## src/rtl/alu_cmd_frontend.sv

```systemverilog
// Byte-stream command front end: assembles header + operand frames and issues one
// registered single-cycle enable per complete frame to the matching ALU unit.
module alu_cmd_frontend #(
  parameter int unsigned WIDTH   = 16,
  parameter int unsigned TIMEOUT = 255
) (
  input  logic             clock,
  input  logic             rest,
  input  logic [7:0]       rx_data,
  input  logic             rx_valid,
  output logic             rx_ready,
  output logic [WIDTH-1:0] A,
  output logic [WIDTH-1:0] B,
  output logic [3:0]       ALU_FUN,
  output logic             Arith_enble,
  output logic             Logic_enble,
  output logic             CMP_enble,
  output logic             Shift_enble,
  output logic             cmd_done,
  output logic             frame_err
);

  localparam int unsigned N       = WIDTH / 8;
  localparam int unsigned IdxW    = (N > 1) ? $clog2(N) : 1;
  localparam logic [IdxW-1:0] IdxLast     = IdxW'(N - 1);
  // Timeout fires on the idle cycle that would bring the counter to TIMEOUT.
  localparam logic [15:0]     TimeoutLast = 16'(TIMEOUT - 1);

  typedef enum logic [2:0] {StIdle, StOpa, StOpb, StIssue, StWait} state_e;

  state_e           state_q, state_d;
  logic [IdxW-1:0]  idx_q, idx_d;
  logic [15:0]      tcnt_q, tcnt_d;
  logic [WIDTH-1:0] sh_a_q, sh_a_d;
  logic [WIDTH-1:0] sh_b_q, sh_b_d;
  logic [3:0]       sh_fun_q, sh_fun_d;
  logic [WIDTH-1:0] a_q, a_d;
  logic [WIDTH-1:0] b_q, b_d;
  logic [3:0]       fun_q, fun_d;
  logic [3:0]       en_q, en_d;
  logic             cmd_done_q, cmd_done_d;
  logic             frame_err_q, frame_err_d;
  logic             rx_open;
  logic             xfer;

  assign rx_open  = (state_q == StIdle) || (state_q == StOpa) || (state_q == StOpb);
  assign rx_ready = rx_open && !rest;
  assign xfer     = rx_valid && rx_open;

  always_comb begin
    state_d     = state_q;
    idx_d       = idx_q;
    tcnt_d      = tcnt_q;
    sh_a_d      = sh_a_q;
    sh_b_d      = sh_b_q;
    sh_fun_d    = sh_fun_q;
    a_d         = a_q;
    b_d         = b_q;
    fun_d       = fun_q;
    en_d        = 4'b0000;
    cmd_done_d  = 1'b0;
    frame_err_d = 1'b0;

    unique case (state_q)
      StIdle: begin
        if (xfer) begin
          if (rx_data[7:4] == 4'hA) begin
            sh_fun_d = rx_data[3:0];
            idx_d    = '0;
            tcnt_d   = '0;
            state_d  = StOpa;
          end else begin
            frame_err_d = 1'b1;
          end
        end
      end
      StOpa: begin
        if (xfer) begin
          for (int unsigned i = 0; i < N; i++) begin
            if (idx_q == IdxW'(i)) sh_a_d[8*i +: 8] = rx_data;
          end
          tcnt_d = '0;
          if (idx_q == IdxLast) begin
            idx_d   = '0;
            state_d = StOpb;
          end else begin
            idx_d = idx_q + 1'b1;
          end
        end else if (tcnt_q == TimeoutLast) begin
          tcnt_d      = '0;
          frame_err_d = 1'b1;
          state_d     = StIdle;
        end else begin
          tcnt_d = tcnt_q + 16'd1;
        end
      end
      StOpb: begin
        if (xfer) begin
          for (int unsigned i = 0; i < N; i++) begin
            if (idx_q == IdxW'(i)) sh_b_d[8*i +: 8] = rx_data;
          end
          tcnt_d = '0;
          if (idx_q == IdxLast) begin
            idx_d   = '0;
            state_d = StIssue;
            // Outputs and the enable are registered on the edge entering ISSUE.
            a_d     = sh_a_q;
            b_d     = sh_b_d;
            fun_d   = sh_fun_q;
            en_d    = 4'b0001 << sh_fun_q[3:2];
          end else begin
            idx_d = idx_q + 1'b1;
          end
        end else if (tcnt_q == TimeoutLast) begin
          tcnt_d      = '0;
          frame_err_d = 1'b1;
          state_d     = StIdle;
        end else begin
          tcnt_d = tcnt_q + 16'd1;
        end
      end
      StIssue: begin
        cmd_done_d = 1'b1;
        state_d    = StWait;
      end
      StWait: begin
        state_d = StIdle;
      end
      default: begin
        state_d = StIdle;
      end
    endcase
  end

  always_ff @(posedge clock) begin
    if (rest) begin
      state_q     <= StIdle;
      idx_q       <= '0;
      tcnt_q      <= '0;
      sh_a_q      <= '0;
      sh_b_q      <= '0;
      sh_fun_q    <= '0;
      a_q         <= '0;
      b_q         <= '0;
      fun_q       <= '0;
      en_q        <= '0;
      cmd_done_q  <= 1'b0;
      frame_err_q <= 1'b0;
    end else begin
      state_q     <= state_d;
      idx_q       <= idx_d;
      tcnt_q      <= tcnt_d;
      sh_a_q      <= sh_a_d;
      sh_b_q      <= sh_b_d;
      sh_fun_q    <= sh_fun_d;
      a_q         <= a_d;
      b_q         <= b_d;
      fun_q       <= fun_d;
      en_q        <= en_d;
      cmd_done_q  <= cmd_done_d;
      frame_err_q <= frame_err_d;
    end
  end

  assign A           = a_q;
  assign B           = b_q;
  assign ALU_FUN     = fun_q;
  assign Arith_enble = en_q[0];
  assign Logic_enble = en_q[1];
  assign CMP_enble   = en_q[2];
  assign Shift_enble = en_q[3];
  assign cmd_done    = cmd_done_q;
  assign frame_err   = frame_err_q;

endmodule

```

## config.mk

```make
export PLATFORM = asap7
export DESIGN_NAME = alu_cmd_frontend
export DESIGN_NICKNAME = d
export VERILOG_FILES = /design/src/rtl/alu_cmd_frontend.sv
export SDC_FILE = /design/constraint.sdc
export NUM_CORES = 1
export LEC_CHECK = 0
export BUFFER_PORTS_ARGS = -buffer_cell BUFx2_ASAP7_75t_R
export CORE_AREA = 2 2 13.5 13.7
export CORNER = BC
export CTS_BUF_LIST = BUFx4_ASAP7_75t_R BUFx8_ASAP7_75t_R
export DETAILED_ROUTE_END_ITERATION = 10
export DIE_AREA = 0 0 15.5 15.7
export PLACE_DENSITY = 0.74
export SETUP_SLACK_MARGIN = 2.0
export SKIP_LAST_GASP = 1
export SLEW_MARGIN = 15
export SYNTH_ARGS = -nofsm -noshare
export SYNTH_HDL_FRONTEND = slang
export SYNTH_SLANG_ARGS = --single-unit
```

## constraint.sdc

```tcl
# times in ps, capacitances in fF
create_clock -name clock -period 230 [get_ports clock]
set_input_delay 46 -clock clock [delete_from_list [all_inputs] [get_ports clock]]
set_output_delay 46 -clock clock [all_outputs]
set_load 2 [all_outputs]
```

Word level (Yosys, flattened, before mapping)

Index checks and enable logic that the tools add are counted.

Register bits after elaboration: 98
Bits of input ports: 11
Output and inout port bits: 43
Word-level logic and storage cells: 72

Add/sub/neg operators: 2
Equal/unequal tests: 10
Shifts and indexed selects: 1
Multiplexer cells: 26
Bitwise gates (word level): 3
Reduce and logical (&&, ||, !) cells: 17

Operators with widths:

| kind                    | number |
|---|---|
| $mux W16                | 4 |
| $pmux W16 S2            | 1 |
| $mux W3                 | 7 |
| $add A16 B1 Y16 const B | 1 |
| $eq A16 B8 Y1 const B   | 1 |
| $mux W8                 | 2 |
| $reduce_and A3 Y1       | 5 |
| $pmux W3 S4             | 1 |
| $mux W1                 | 9 |
| $reduce_and A4 Y1       | 2 |
| $eq A3 B2 Y1 const B    | 2 |
| $ne A3 B3 Y1 const B    | 2 |
| $eq A4 B4 Y1 const B    | 1 |
| $ne A2 B1 Y1 const B    | 2 |
| $pmux W1 S2             | 2 |
| $reduce_or A4 Y1        | 1 |
| $shl A1 B2 Y4 const A   | 1 |
| $eq A3 B1 Y1 const B    | 1 |
| $logic_not A3 Y1        | 1 |
| $not A1 Y1              | 3 |
| $logic_and A1 B1 Y1     | 2 |
| $logic_or A1 B1 Y1      | 2 |
| $ne A2 B2 Y1 const B    | 1 |
| $reduce_and A2 Y1       | 1 |
| 4 further kinds         | 4 |

Depth between registers and ports, before layout

Gate-level depths: netlist (run 1).

Depth after elaboration: 6
Depth in mapped cells: 8

Worst setup path after synthesis (run 1)

OpenSTA, ideal clock, no wires.

Path type: input port to flip-flop
Start: in rx_valid
End: reg tcnt_q[4]
Library setup time: 10.1 ps
Data arrival time: 191.6 ps
Required time: 219.9 ps
Setup slack: 28.3 ps
Stages on the path: 7
Path buffers: 2
Cells stage by stage: BUFx6f -> INVx3 -> OR5x1 -> AO21x2 -> OA21x2 -> BUFx6f -> OA211x2

Cells in the longest elaborated chain, start to end: 3

Ends and longest elaborated chain:

| item                                              | RTL line | source |
|---|---|---|
| start: declaration                                | 10       | `input logic rx_valid,` |
| $logic_and A1 B1 Y1 (*)                           | 48       | `assign xfer = rx_valid && rx_open;` |
| $mux W16 or $ne A2 B2 Y1 (tied branches)          | --       |  |
| $pmux W16 S2 or $reduce_and A3 Y1 (tied branches) | --       |  |
| end signal: assignment                            | 152      | `tcnt_q <= tcnt_d;` |
| end: declaration                                  | 33       | `logic [15:0] tcnt_q, tcnt_d;` |

Mark *: on every way between the ends. The rest lies on a longest branch, timed or not.
A chain may end at the register's enable or synchronous reset.

Worst setup path after layout (run 1)

Start: reg state_q[1]
End: out rx_ready

Cells in the longest elaborated chain, start to end: 4

Ends and longest elaborated chain:

| item                                             | RTL line | source |
|---|---|---|
| start: declaration                               | 31       | `state_e state_q, state_d;` |
| start signal: assignment                         | 137      | `state_q <= StIdle;` |
| start signal: assignment                         | 150      | `state_q <= state_d;` |
| $eq A3 B1 Y1 or $logic_not A3 Y1 (tied branches) | 46       | `assign rx_open = (state_q == StIdle) \|\| (state_q == StOpa) \|\| (state_q == StOpb);` |
| $logic_or A1 B1 Y1                               | 46       |  |
| $logic_or A1 B1 Y1 (*)                           | 46       |  |
| $logic_and A1 B1 Y1 (*)                          | 47       | `assign rx_ready = rx_open && !rest;` |
| end: declaration                                 | 11       | `output logic rx_ready,` |

Marks and branches as above.

==> results of run 1 <==
==> sequential cells by signal, summed over array words and instances, names as in the netlist <==
signal	cells
tcnt_q	16
en_q	4
B	16
sh_b_q	8
cmd_done	1
ALU_FUN	4
sh_a_q	16
state_q	3
A	16
frame_err	1
idx_q	1
sh_fun_q	4
==> per-stage QoR <==
stage | setup WS, ps | instances | hold slack [ps] | utilization | area, µm²
6_report | 14.00 | 587 | 16.41 | 0.5088 | 66.05
5_1_grt | 6.099 | 587 | 15.58 | 0.5088 | 66.05
3_5_place_dp | 17.69 | 568 | 36.44 | 0.4921 | 63.89
4_1_cts | 3.381 | 585 | 15.89 | 0.5073 | 65.86
2_1_floorplan | 28.29 | 444 | 35.14 | - | 58.31
3_3_place_gp | 18.05 | 568 | 36.09 | 0.4921 | 63.89
==> worst min-delay path: cells and delay by family <==
family | cells | cell delay (ps)
AO/OA/AOI/OAI | 2 | 17
buffers and inverters | 1 | 15
==> worst max-delay path by stage <==
| stage | startpoint | endpoint | slack (ps) | cells past startpoint |
|---|---|---|---|---|
| after global routing | state_q[1] | rx_ready | 6 | 4 |
| after detailed placement | rx_data[7] | tcnt_q[7] | 18 | 7 |
| final | state_q[1] | rx_ready | 14 | 4 |
| after floorplan | rx_valid | tcnt_q[4] | 28 | 7 |
| after CTS | state_q[1] | rx_ready | 3 | 4 |
| after global placement | rx_data[7] | tcnt_q[7] | 18 | 7 |
==> power by group <==
| part | internal, W | total, W | leakage (nW) | switching (W) |
|---|---|---|---|---|
| clock | 0.000125 | 0.000349 | 1.25 | 0.000224 |
| sequential | 0.000592 | 0.000596 | 15.0 | 0.00000371 |
| combinational | 0.0000254 | 0.0000667 | 28.6 | 0.0000412 |
| total | 0.000743 | 0.00101 | 44.8 | 0.000269 |
==> cells by family after synthesis <==
group           count (synthesis)
buf+inv                       103
xor+xnor                        2
compound gates                112
flops                          90
simple gates                  137
==> per-layer routing <==
metal | part of all wire | wire length (µm)
M2 | 0.41 | 431
M4 | 0.067 | 71
M3 | 0.50 | 527
M6 | 0 | 0
M7 | 0 | 0
M5 | 0.031 | 33
==> Yosys cell counts (6+ instances only) <==
master / n / area [µm²]
BUFx2_ASAP7_75t_R: 26 / 1.895
OR5x1_ASAP7_75t_R: 6 / 0.6998
OR3x1_ASAP7_75t_R: 8 / 0.6998
OR2x2_ASAP7_75t_R: 9 / 0.7873
AND2x2_ASAP7_75t_R: 9 / 0.7873
OR4x1_ASAP7_75t_R: 9 / 0.9185
AND4x1_ASAP7_75t_R: 7 / 0.7144
OA211x2_ASAP7_75t_R: 58 / 6.765
OA21x2_ASAP7_75t_R: 13 / 1.327
AOI21x1_ASAP7_75t_R: 8 / 0.9331
OAI21x1_ASAP7_75t_R: 17 / 1.983
AND3x1_ASAP7_75t_R: 8 / 0.6998
NOR2x1_ASAP7_75t_R: 14 / 1.225
INVx1_ASAP7_75t_R: 69 / 3.018
AO21x1_ASAP7_75t_R: 9 / 0.7873
NAND2x1_ASAP7_75t_R: 55 / 4.811
DFFHQNx1_ASAP7_75t_R: 90 / 26.24
==> what timing repair did <==
item / in CTS / in global routing
setup endpoints to repair: 1 / 1
resized for setup: 3 / 1
gates cloned: 0 / 0
setup buffers: 1 / 2
==> layout make-up <==
| cell class | instances | area [µm²] |
|---|---|---|
| Clock buffer | 10 | 1.021 |
| Clock inverter | 6 | 0.8165 |
| Fill cell | 649 | 63.77 |
| Inverter | 70 | 3.106 |
| Multi-Input combinational cell | 251 | 26.26 |
| Sequential cell | 90 | 26.29 |
| Tap cell | 84 | 2.449 |
| Timing Repair Buffer | 76 | 6.109 |
==> flow_metrics.env, run 1 <==
export IMPL_finalMaxSlewViolations=0
export IMPL_io_pin_count=54
export IMPL_synth_compound_area_share=0.2206
export IMPL_synthesis_warning_total=1
export IMPL_totalPowerFinal_w=0.001012
export IMPL_portBuffers=53
export IMPL_grt_use_m4=0.01663
export IMPL_dp_hpwl_um=797
export IMPL_cpLargestDelayFamily="flip-flops"
export IMPL_grt_start_max_net_pins=34
export IMPL_vias_per_cell=6.571
export IMPL_hold_viol_final=0
export IMPL_max_freq_ghz=4.630
export IMPL_crit_path_end_kind="primary output"
export IMPL_timing_critical_path_cells="INVx2 > AO21x1 > NOR2x1 > BUFx2"
export IMPL_grt_m3_usage=0.1105
export IMPL_asyncSetResetFlopFracSynth=0
export IMPL_ctsRootBufferMaster="BUFx4_ASAP7_75t_R"
export IMPL_worst_ep_required_time_ps=184
export IMPL_post_synth_fa_ha_maj_area_fraction=0
export IMPL_vdd_ir_drop_worst_v=0.005441
export IMPL_drt_wl_total_mm=1.063
export IMPL_power_static_leakage_nw=44.79
export IMPL_highest_cell_delay_on_the_worst_timing_path_ps=52
export IMPL_worst_r2r_endpoint="tcnt_q[10]"
export IMPL_min_delay_path_class="input pin to register"
export IMPL_final_min_clock_period_ps=216.0
export IMPL_tns_ps=0
export IMPL_clkSlewWorstSetupHoldPaths_ps=22
export IMPL_final_weighted_congestion_in_routability_driven_placement=0.5720
export IMPL_hold_end="B[8]"
export IMPL_r2r_start="tcnt_q[4]"
export IMPL_drc=0
export IMPL_design_die_area_um2=243.4
export IMPL_synth_seq_cells=90
export IMPL_worst_r2r_path_depth=5
export IMPL_cts_htree_levels=3
export IMPL_critPathLaunchType="register"
export IMPL_yosysSeqAreaShare=0.4501
export IMPL_row_count=42
export IMPL_core_area_um2=129.8
export IMPL_critical_path_slowest_cell="DFFHQNx2_ASAP7_75t_R"
export IMPL_post_synth_and_or_nand_nor_area_fraction=0.2241
export IMPL_holdCritStartpoint="rx_data[0]"
export IMPL_power_density_over_cell_area_nw_per_um2=15320
export IMPL_dominantRegCellSynth="DFFHQNx1_ASAP7_75t_R"
export IMPL_route_antenna_remaining_nets=0
export IMPL_drtPass1Iterations=3
export IMPL_cts_sinks=90
export IMPL_worst_endpoint_arrival_ps=170
export IMPL_globalRoutem2Util=0.1196
export IMPL_final_setup_viol_count=0
export IMPL_cts_path_max_buffers=2
export IMPL_final_common_cell="DFFHQNx1_ASAP7_75t_R"
export IMPL_post_synth_instance_area_um2=58.31
export IMPL_chipWidth_um=15.50
export IMPL_setup_worst_path_class="register to primary output"
export IMPL_grt_pass1_wl_mm=1.747
export IMPL_antenna_diode_count=0
export IMPL_cap_viol_max_count=0
export IMPL_fraction_of_final_layout_cells_sized_beyond_drive_strength_1=0.3917
export IMPL_worst_r2r_setup_slack_ps=21
export IMPL_commonest_cells_after_routing_fill_and_taps_aside="DFFHQNx1_ASAP7_75t_R (87), INVx1_ASAP7_75t_R (68), OA211x2_ASAP7_75t_R (58)"
export IMPL_syn_mean_instance_area_um2=0.1313
export IMPL_die_height_um=15.70
export IMPL_crit_path_max_fanout=5
export IMPL_dr_first_iter_drc_count=151
export IMPL_routedWlPerCell_um=1.811
export IMPL_synthXorXnorAreaFrac=0.005751
export IMPL_grt_setup_unrepaired="no"
export IMPL_outcome="complete, no violations"
export IMPL_dominant_combinational_cell_family_by_area_after_synthesis="simple AND/OR/NAND/NOR gates"
export IMPL_post_cts_hold_buffer_count=0
export IMPL_synth_distinct_cells=37
export IMPL_worstMarginPinSlew_ps=73.57
export IMPL_tritoncts_num_buffers=9
export IMPL_grt_pass1_vias=3591
export IMPL_nets=509
export IMPL_worst_path_buf_inv=2
export IMPL_global_route_peak_usage_layer="M2"
export IMPL_initial_core_util=0.4491
export IMPL_grt_ovfl_total=0
export IMPL_clock_skew_ps=3.493
export IMPL_layout_area_overhead_vs_synth_pct=13.28
export IMPL_slew_headroom=0.7701
export IMPL_detailroute_via_count=3857
export IMPL_syn_inst=444
export IMPL_synthesis_nets=455
export IMPL_whs_path_depth=3
export IMPL_tritoncts="built"
export IMPL_min_period_over_period=0.9392
export IMPL_worst_skew_pair_late_latency_ps=50
export IMPL_gr_usage_all_layers=0.05423
No activity file was read; power rests on OpenSTA's default activity.
==> run 2: changes to the inputs <==
--- a/config.mk
+++ b/config.mk
@@ -12,6 +12,7 @@
 export DETAILED_ROUTE_END_ITERATION = 10
 export DIE_AREA = 0 0 15.5 15.7
 export PLACE_DENSITY = 0.74
+export REMOVE_ABC_BUFFERS = 1
 export SETUP_SLACK_MARGIN = 2.0
 export SKIP_LAST_GASP = 1
 export SLEW_MARGIN = 15
==> run 2 against run 1 <==
Against the previous run: clock-buffer cell count stayed put; sequential power hardly changed; combinational power is 1% lower; critical path depth stayed put; hold slack worse by 1.1 ps; routed wire length is 0.66% higher; cell count is 0.68% lower; die area stayed put; sequential cell count stayed put; highest routed layer unchanged.
==> flow_metrics.env, run 2 (synthesis gave the netlist of run 1 again) <==
export IMPL_final_setup_viol_count=0
export IMPL_critPathLaunchType="register"
export IMPL_grt_setup_unrepaired="no"
export IMPL_design_die_area_um2=243.4
export IMPL_whs_path_depth=3
export IMPL_setup_worst_path_class="register to primary output"
export IMPL_drtPass1Iterations=4
export IMPL_worst_ep_required_time_ps=184
export IMPL_global_route_peak_usage_layer="M2"
export IMPL_initial_core_util=0.4491
export IMPL_totalPowerFinal_w=0.001021
export IMPL_crit_path_max_fanout=4
export IMPL_commonest_cells_after_routing_fill_and_taps_aside="DFFHQNx1_ASAP7_75t_R (87), INVx1_ASAP7_75t_R (69), OA211x2_ASAP7_75t_R (58)"
export IMPL_gr_usage_all_layers=0.05394
export IMPL_cap_viol_max_count=0
export IMPL_cts_htree_levels=3
export IMPL_vias_per_cell=6.741
export IMPL_detailroute_via_count=3930
export IMPL_critical_path_slowest_cell="DFFHQNx2_ASAP7_75t_R"
export IMPL_tritoncts="built"
export IMPL_dp_hpwl_um=777.5
export IMPL_crit_path_end_kind="primary output"
export IMPL_hold_end="B[10]"
export IMPL_timing_critical_path_cells="INVx1 > AO21x1 > NOR2x1 > BUFx2"
export IMPL_ctsRootBufferMaster="BUFx4_ASAP7_75t_R"
export IMPL_outcome="complete, no violations"
export IMPL_min_period_over_period=0.9267
export IMPL_cpLargestDelayFamily="flip-flops"
export IMPL_worstMarginPinSlew_ps=71.17
export IMPL_worst_r2r_setup_slack_ps=25
export IMPL_chipWidth_um=15.50
export IMPL_worst_skew_pair_late_latency_ps=50
export IMPL_dr_first_iter_drc_count=148
export IMPL_grt_pass1_wl_mm=1.729
export IMPL_highest_cell_delay_on_the_worst_timing_path_ps=46
export IMPL_cts_sinks=90
export IMPL_grt_m3_usage=0.1045
export IMPL_grt_use_m4=0.01583
export IMPL_final_min_clock_period_ps=213.1
export IMPL_crit_cells=4
export IMPL_power_static_leakage_nw=44.36
export IMPL_grt_start_max_net_pins=35
export IMPL_layout_area_overhead_vs_synth_pct=12.75
export IMPL_die_height_um=15.70
export IMPL_worst_path_buf_inv=2
export IMPL_grt_ovfl_total=0
export IMPL_io_pin_count=54
export IMPL_final_common_cell="DFFHQNx1_ASAP7_75t_R"
export IMPL_vdd_ir_drop_worst_v=0.004681
export IMPL_max_freq_ghz=4.692
export IMPL_fraction_of_final_layout_cells_sized_beyond_drive_strength_1=0.3848
export IMPL_cts_path_max_buffers=2
export IMPL_hold_viol_final=0
export IMPL_routedWlPerCell_um=1.835
export IMPL_final_core_util=0.5064
export IMPL_drc=0
export IMPL_clkSlewWorstSetupHoldPaths_ps=22
export IMPL_antenna_diode_count=0
export IMPL_finalMaxSlewViolations=0
export IMPL_tns_ps=0
export IMPL_tritoncts_num_buffers=9
export IMPL_r2r_start="tcnt_q[5]"
export IMPL_holdCritStartpoint="rx_data[2]"
export IMPL_clock_skew_ps=3.783
export IMPL_row_count=42
export IMPL_min_delay_path_class="input pin to register"
export IMPL_power_density_over_cell_area_nw_per_um2=15520
export IMPL_nets=505
export IMPL_portBuffers=53
export IMPL_worst_r2r_path_depth=5
export IMPL_worst_r2r_endpoint="tcnt_q[10]"
export IMPL_drt_wl_total_mm=1.070
export IMPL_worst_endpoint_arrival_ps=167
export IMPL_core_area_um2=129.8
export IMPL_slew_headroom=0.7776
export IMPL_grt_pass1_vias=3599
export IMPL_globalRoutem2Util=0.1210
export IMPL_route_antenna_remaining_nets=0
export IMPL_final_weighted_congestion_in_routability_driven_placement=0.5473
-- run 2: final cells by class --
class                      count  area [µm²]
timing repair buffer          72       5.759
multi-input combinational    251       26.26
sequential                    90       26.29
tap                           84       2.449
fill                         671       64.08
inverter                      70       3.091
clock inverter                 6      0.8019
clock buffer                  10       1.094
-- run 2: worst max path at each step --
stage / startpoint / to / slack, ps
global route: state_q[1] / rx_ready / 10
floorplan: state_q[1] / ALU_FUN[0] / -22
CTS: state_q[1] / rx_ready / 16
detailed placement: rx_data[7] / tcnt_q[7] / 18
finish: state_q[1] / rx_ready / 17
global placement: rx_data[7] / tcnt_q[7] / 20
-- run 2: layer usage --
layer,wire (µm),up-vias,part of all wire
M1,-,1593,-
M2,443,2113,0.41
M3,512,181,0.48
M4,80,43,0.075
M5,34,0,0.032
M6,0,0,0
M7,0,-,0
-- run 2: through the flow --
stage	instances	setup WS (ps)	hold WS [ps]	area [µm²]
after CTS	583	15.69	14.06	65.74
final	583	16.87	15.31	65.74
after global routing	583	10.16	14.90	65.74
after floorplan	411	-21.94	35.18	55.59
after detailed placement	564	18.36	36.71	63.54
after global placement	564	19.74	36.09	63.54
-- run 2: worst reg2reg max path: stages, from the launching register on --
cell and delay (ps):
DFFHQNx1_ASAP7_75t_R 46, OR4x2_ASAP7_75t_R 41, NOR3x1_ASAP7_75t_R 22, AOI211x1_ASAP7_75t_R 43, AND5x1_ASAP7_75t_R 36, AO21x1_ASAP7_75t_R 16
-- run 2: what timing repair did --
| item | 4_1_cts | 5_1_grt |
|---|---|---|
| hold buffers | 0 | 0 |
| endpoints found under the setup margin | 1 | 0 |
| resized for setup | 3 | 0 |
| setup buffers | 3 | 0 |
-- run 2: report_power, final --
| part | internal (W) | total (W) | switching (W) |
|---|---|---|---|
| clock | 0.000134 | 0.000359 | 0.000225 |
| sequential | 0.000593 | 0.000596 | 0.00000356 |
| combinational | 0.0000245 | 0.0000657 | 0.0000412 |
| total | 0.000751 | 0.00102 | 0.000269 |
==> run 3: changes to the inputs <==
--- a/config.mk
+++ b/config.mk
@@ -6,12 +6,12 @@
 export NUM_CORES = 1
 export LEC_CHECK = 0
 export BUFFER_PORTS_ARGS = -buffer_cell BUFx2_ASAP7_75t_R
-export CORE_AREA = 2 2 13.5 13.7
+export CORE_AREA = 2 2 12 12.2
 export CORNER = BC
 export CTS_BUF_LIST = BUFx4_ASAP7_75t_R BUFx8_ASAP7_75t_R
 export DETAILED_ROUTE_END_ITERATION = 10
-export DIE_AREA = 0 0 15.5 15.7
-export PLACE_DENSITY = 0.74
+export DIE_AREA = 0 0 14 14.2
+export PLACE_DENSITY = 0.91
 export REMOVE_ABC_BUFFERS = 1
 export SETUP_SLACK_MARGIN = 2.0
 export SKIP_LAST_GASP = 1
==> run 3 against run 2 <==
Against the previous run: critical endpoint unchanged; register-to-register slack worse by 5 ps; die area shrank 18%; sequential share of layout area up 0.15 points.
==> flow_metrics.env, run 3 (synthesis gave the netlist of run 1 again) <==
export IMPL_worst_skew_pair_late_latency_ps=49
export IMPL_hold_viol_final=0
export IMPL_initial_core_util=0.5874
export IMPL_cts_path_max_buffers=2
export IMPL_nets=508
export IMPL_worst_ep_required_time_ps=184
export IMPL_gr_usage_all_layers=0.06477
export IMPL_tritoncts_num_buffers=9
export IMPL_tritoncts="built"
export IMPL_routedWlPerCell_um=1.807
export IMPL_io_pin_count=54
export IMPL_core_area_um2=99.26
export IMPL_finalMaxSlewViolations=0
export IMPL_dr_first_iter_drc_count=132
export IMPL_route_antenna_remaining_nets=0
export IMPL_dp_hpwl_um=774.4
export IMPL_holdCritStartpoint="rx_data[0]"
export IMPL_row_count=37
export IMPL_portBuffers=53
export IMPL_crit_path_max_fanout=6
export IMPL_vias_per_cell=6.856
export IMPL_outcome="complete, no violations"
export IMPL_final_common_cell="DFFHQNx1_ASAP7_75t_R"
export IMPL_worstMarginPinSlew_ps=71.96
export IMPL_sequential_cell_area_in_the_final_layout_um2=26.27
export IMPL_slew_headroom=0.7751
export IMPL_wl_m2_um=397
export IMPL_cts_htree_levels=3
export IMPL_post_cts_hold_buffer_count=0
export IMPL_detailroute_via_count=3949
export IMPL_r2r_start="state_q[0]"
export IMPL_finalInstanceArea_um2=65.46
export IMPL_startpoint="state_q[2]"
export IMPL_cts_sinks=90
export IMPL_m3_length_um=513
export IMPL_clkSlewWorstSetupHoldPaths_ps=24
export IMPL_critPathLaunchType="register"
export IMPL_min_period_over_period=0.9503
export IMPL_grt_setup_unrepaired="no"
export IMPL_count_of_fill_cells_added_during_filler_insertion=481
export IMPL_final_min_clock_period_ps=218.6
export IMPL_setup_worst_path_class="register to primary output"
export IMPL_drc=0
export IMPL_dp_cells=559
export IMPL_max_freq_ghz=4.575
export IMPL_power_density_over_cell_area_nw_per_um2=15270
export IMPL_m4_wirelength_um=85
export IMPL_fraction_of_final_layout_cells_sized_beyond_drive_strength_1=0.3884
export IMPL_multi_input_comb_area_um2=26.26
export IMPL_clock_skew_ps=3.900
export IMPL_final_setup_viol_count=0
export IMPL_chipWidth_um=14
export IMPL_grt_pass1_vias=3748
export IMPL_grt_start_max_net_pins=44
export IMPL_grt_ovfl_total=0
export IMPL_antenna_diode_count=0
export IMPL_die_height_um=14.20
export IMPL_crit_path_end_kind="primary output"
export IMPL_postPlaceCellArea_um2=63.57
export IMPL_drt_wl_total_mm=1.041
export IMPL_drtPass1Iterations=4
export IMPL_layout_area_overhead_vs_synth_pct=12.28
export IMPL_vdd_ir_drop_worst_v=0.005907
export IMPL_cap_viol_max_count=0
export IMPL_final_weighted_congestion_in_routability_driven_placement=0.5491
export IMPL_ctsRootBufferMaster="BUFx4_ASAP7_75t_R"
export IMPL_commonest_cells_after_routing_fill_and_taps_aside="DFFHQNx1_ASAP7_75t_R (88), INVx1_ASAP7_75t_R (68), OA211x2_ASAP7_75t_R (58)"
export IMPL_min_delay_path_class="input pin to register"
export IMPL_worst_endpoint_arrival_ps=173
export IMPL_design_die_area_um2=198.8
export IMPL_layoutNonFillerInstCount=576
export IMPL_grt_pass1_wl_mm=1.720
export IMPL_power_static_leakage_nw=44.49
## run 3: cell types whose count changed in the layout (fill, tap and decap cells not counted), moves of 2 or more
cell	change
BUFx6f_ASAP7_75t_R	-2
INVx2_ASAP7_75t_R	+2
BUFx3_ASAP7_75t_R	+5
INVx5_ASAP7_75t_R	-2
## run 3: worst max-delay path, stage by stage, from the launching register on
cell and delay [ps]:
DFFHQNx2_ASAP7_75t_R 52, INVx1_ASAP7_75t_R 18, AO21x1_ASAP7_75t_R 22, NOR2x1_ASAP7_75t_R 12, BUFx2_ASAP7_75t_R 19
## run 3: final timing paths
check / end / slack [ps] / cells past startpoint
setup / recovery: rx_ready / 11 / 4
hold / removal: B[8] / 14 / 3
setup reg to reg: sh_b_q[5] / 20 / 7
hold reg to reg: B[10] / 37 / 1
## run 3: layout make-up
class	count	area share
sequential	90	0.4013
multi-input combinational	251	0.4011
timing repair buffer	75	0.09020
inverter	70	0.04744
tap	74	0.03296
clock buffer	9	0.01403
clock inverter	7	0.01292
## run 3: report_power, final
part | internal (W) | switching [W] | total, W
Combinational | 0.0000245 | 0.0000409 | 0.0000654
Sequential | 0.000593 | 0.00000375 | 0.000596
Clock | 0.000115 | 0.000223 | 0.000338
## run 3: through the flow
step / total power [W] / worst slack [ps] / TNS, ps / util / hold WS (ps)
after floorplan: 0.0006615 / -21.94 / -747.3 / - / 35.18
after global placement: 0.0006836 / 16.71 / 0 / 0.6404 / 36.05
after detailed placement: 0.0006847 / 13.87 / 0 / 0.6404 / 36.25
after CTS: 0.001002 / 8.466 / 0 / 0.6592 / 14.60
after global routing: 0.001023 / 3.406 / 0 / 0.6595 / 13.96
final: 0.0009999 / 11.43 / 0 / 0.6595 / 14.10
## run 3: timing repair
item / 4_1_cts / 5_1_grt
pin swaps: 0 / 0
endpoints found under the setup margin: 1 / 1
endpoints found under the hold margin: 0 / 0
setup buffers: 1 / 0
gates resized for setup: 1 / 2
## run 3: layer usage
layer / up-vias / share of wire / GRT usage
M1: 1599 / - / -
M2: 2077 / 0.38 / 0.1401
M3: 231 / 0.49 / 0.1331
M4: 42 / 0.082 / 0.01688
M5: 0 / 0.042 / 0.02495
M6: 0 / 0 / 0
M7: - / 0 / 0
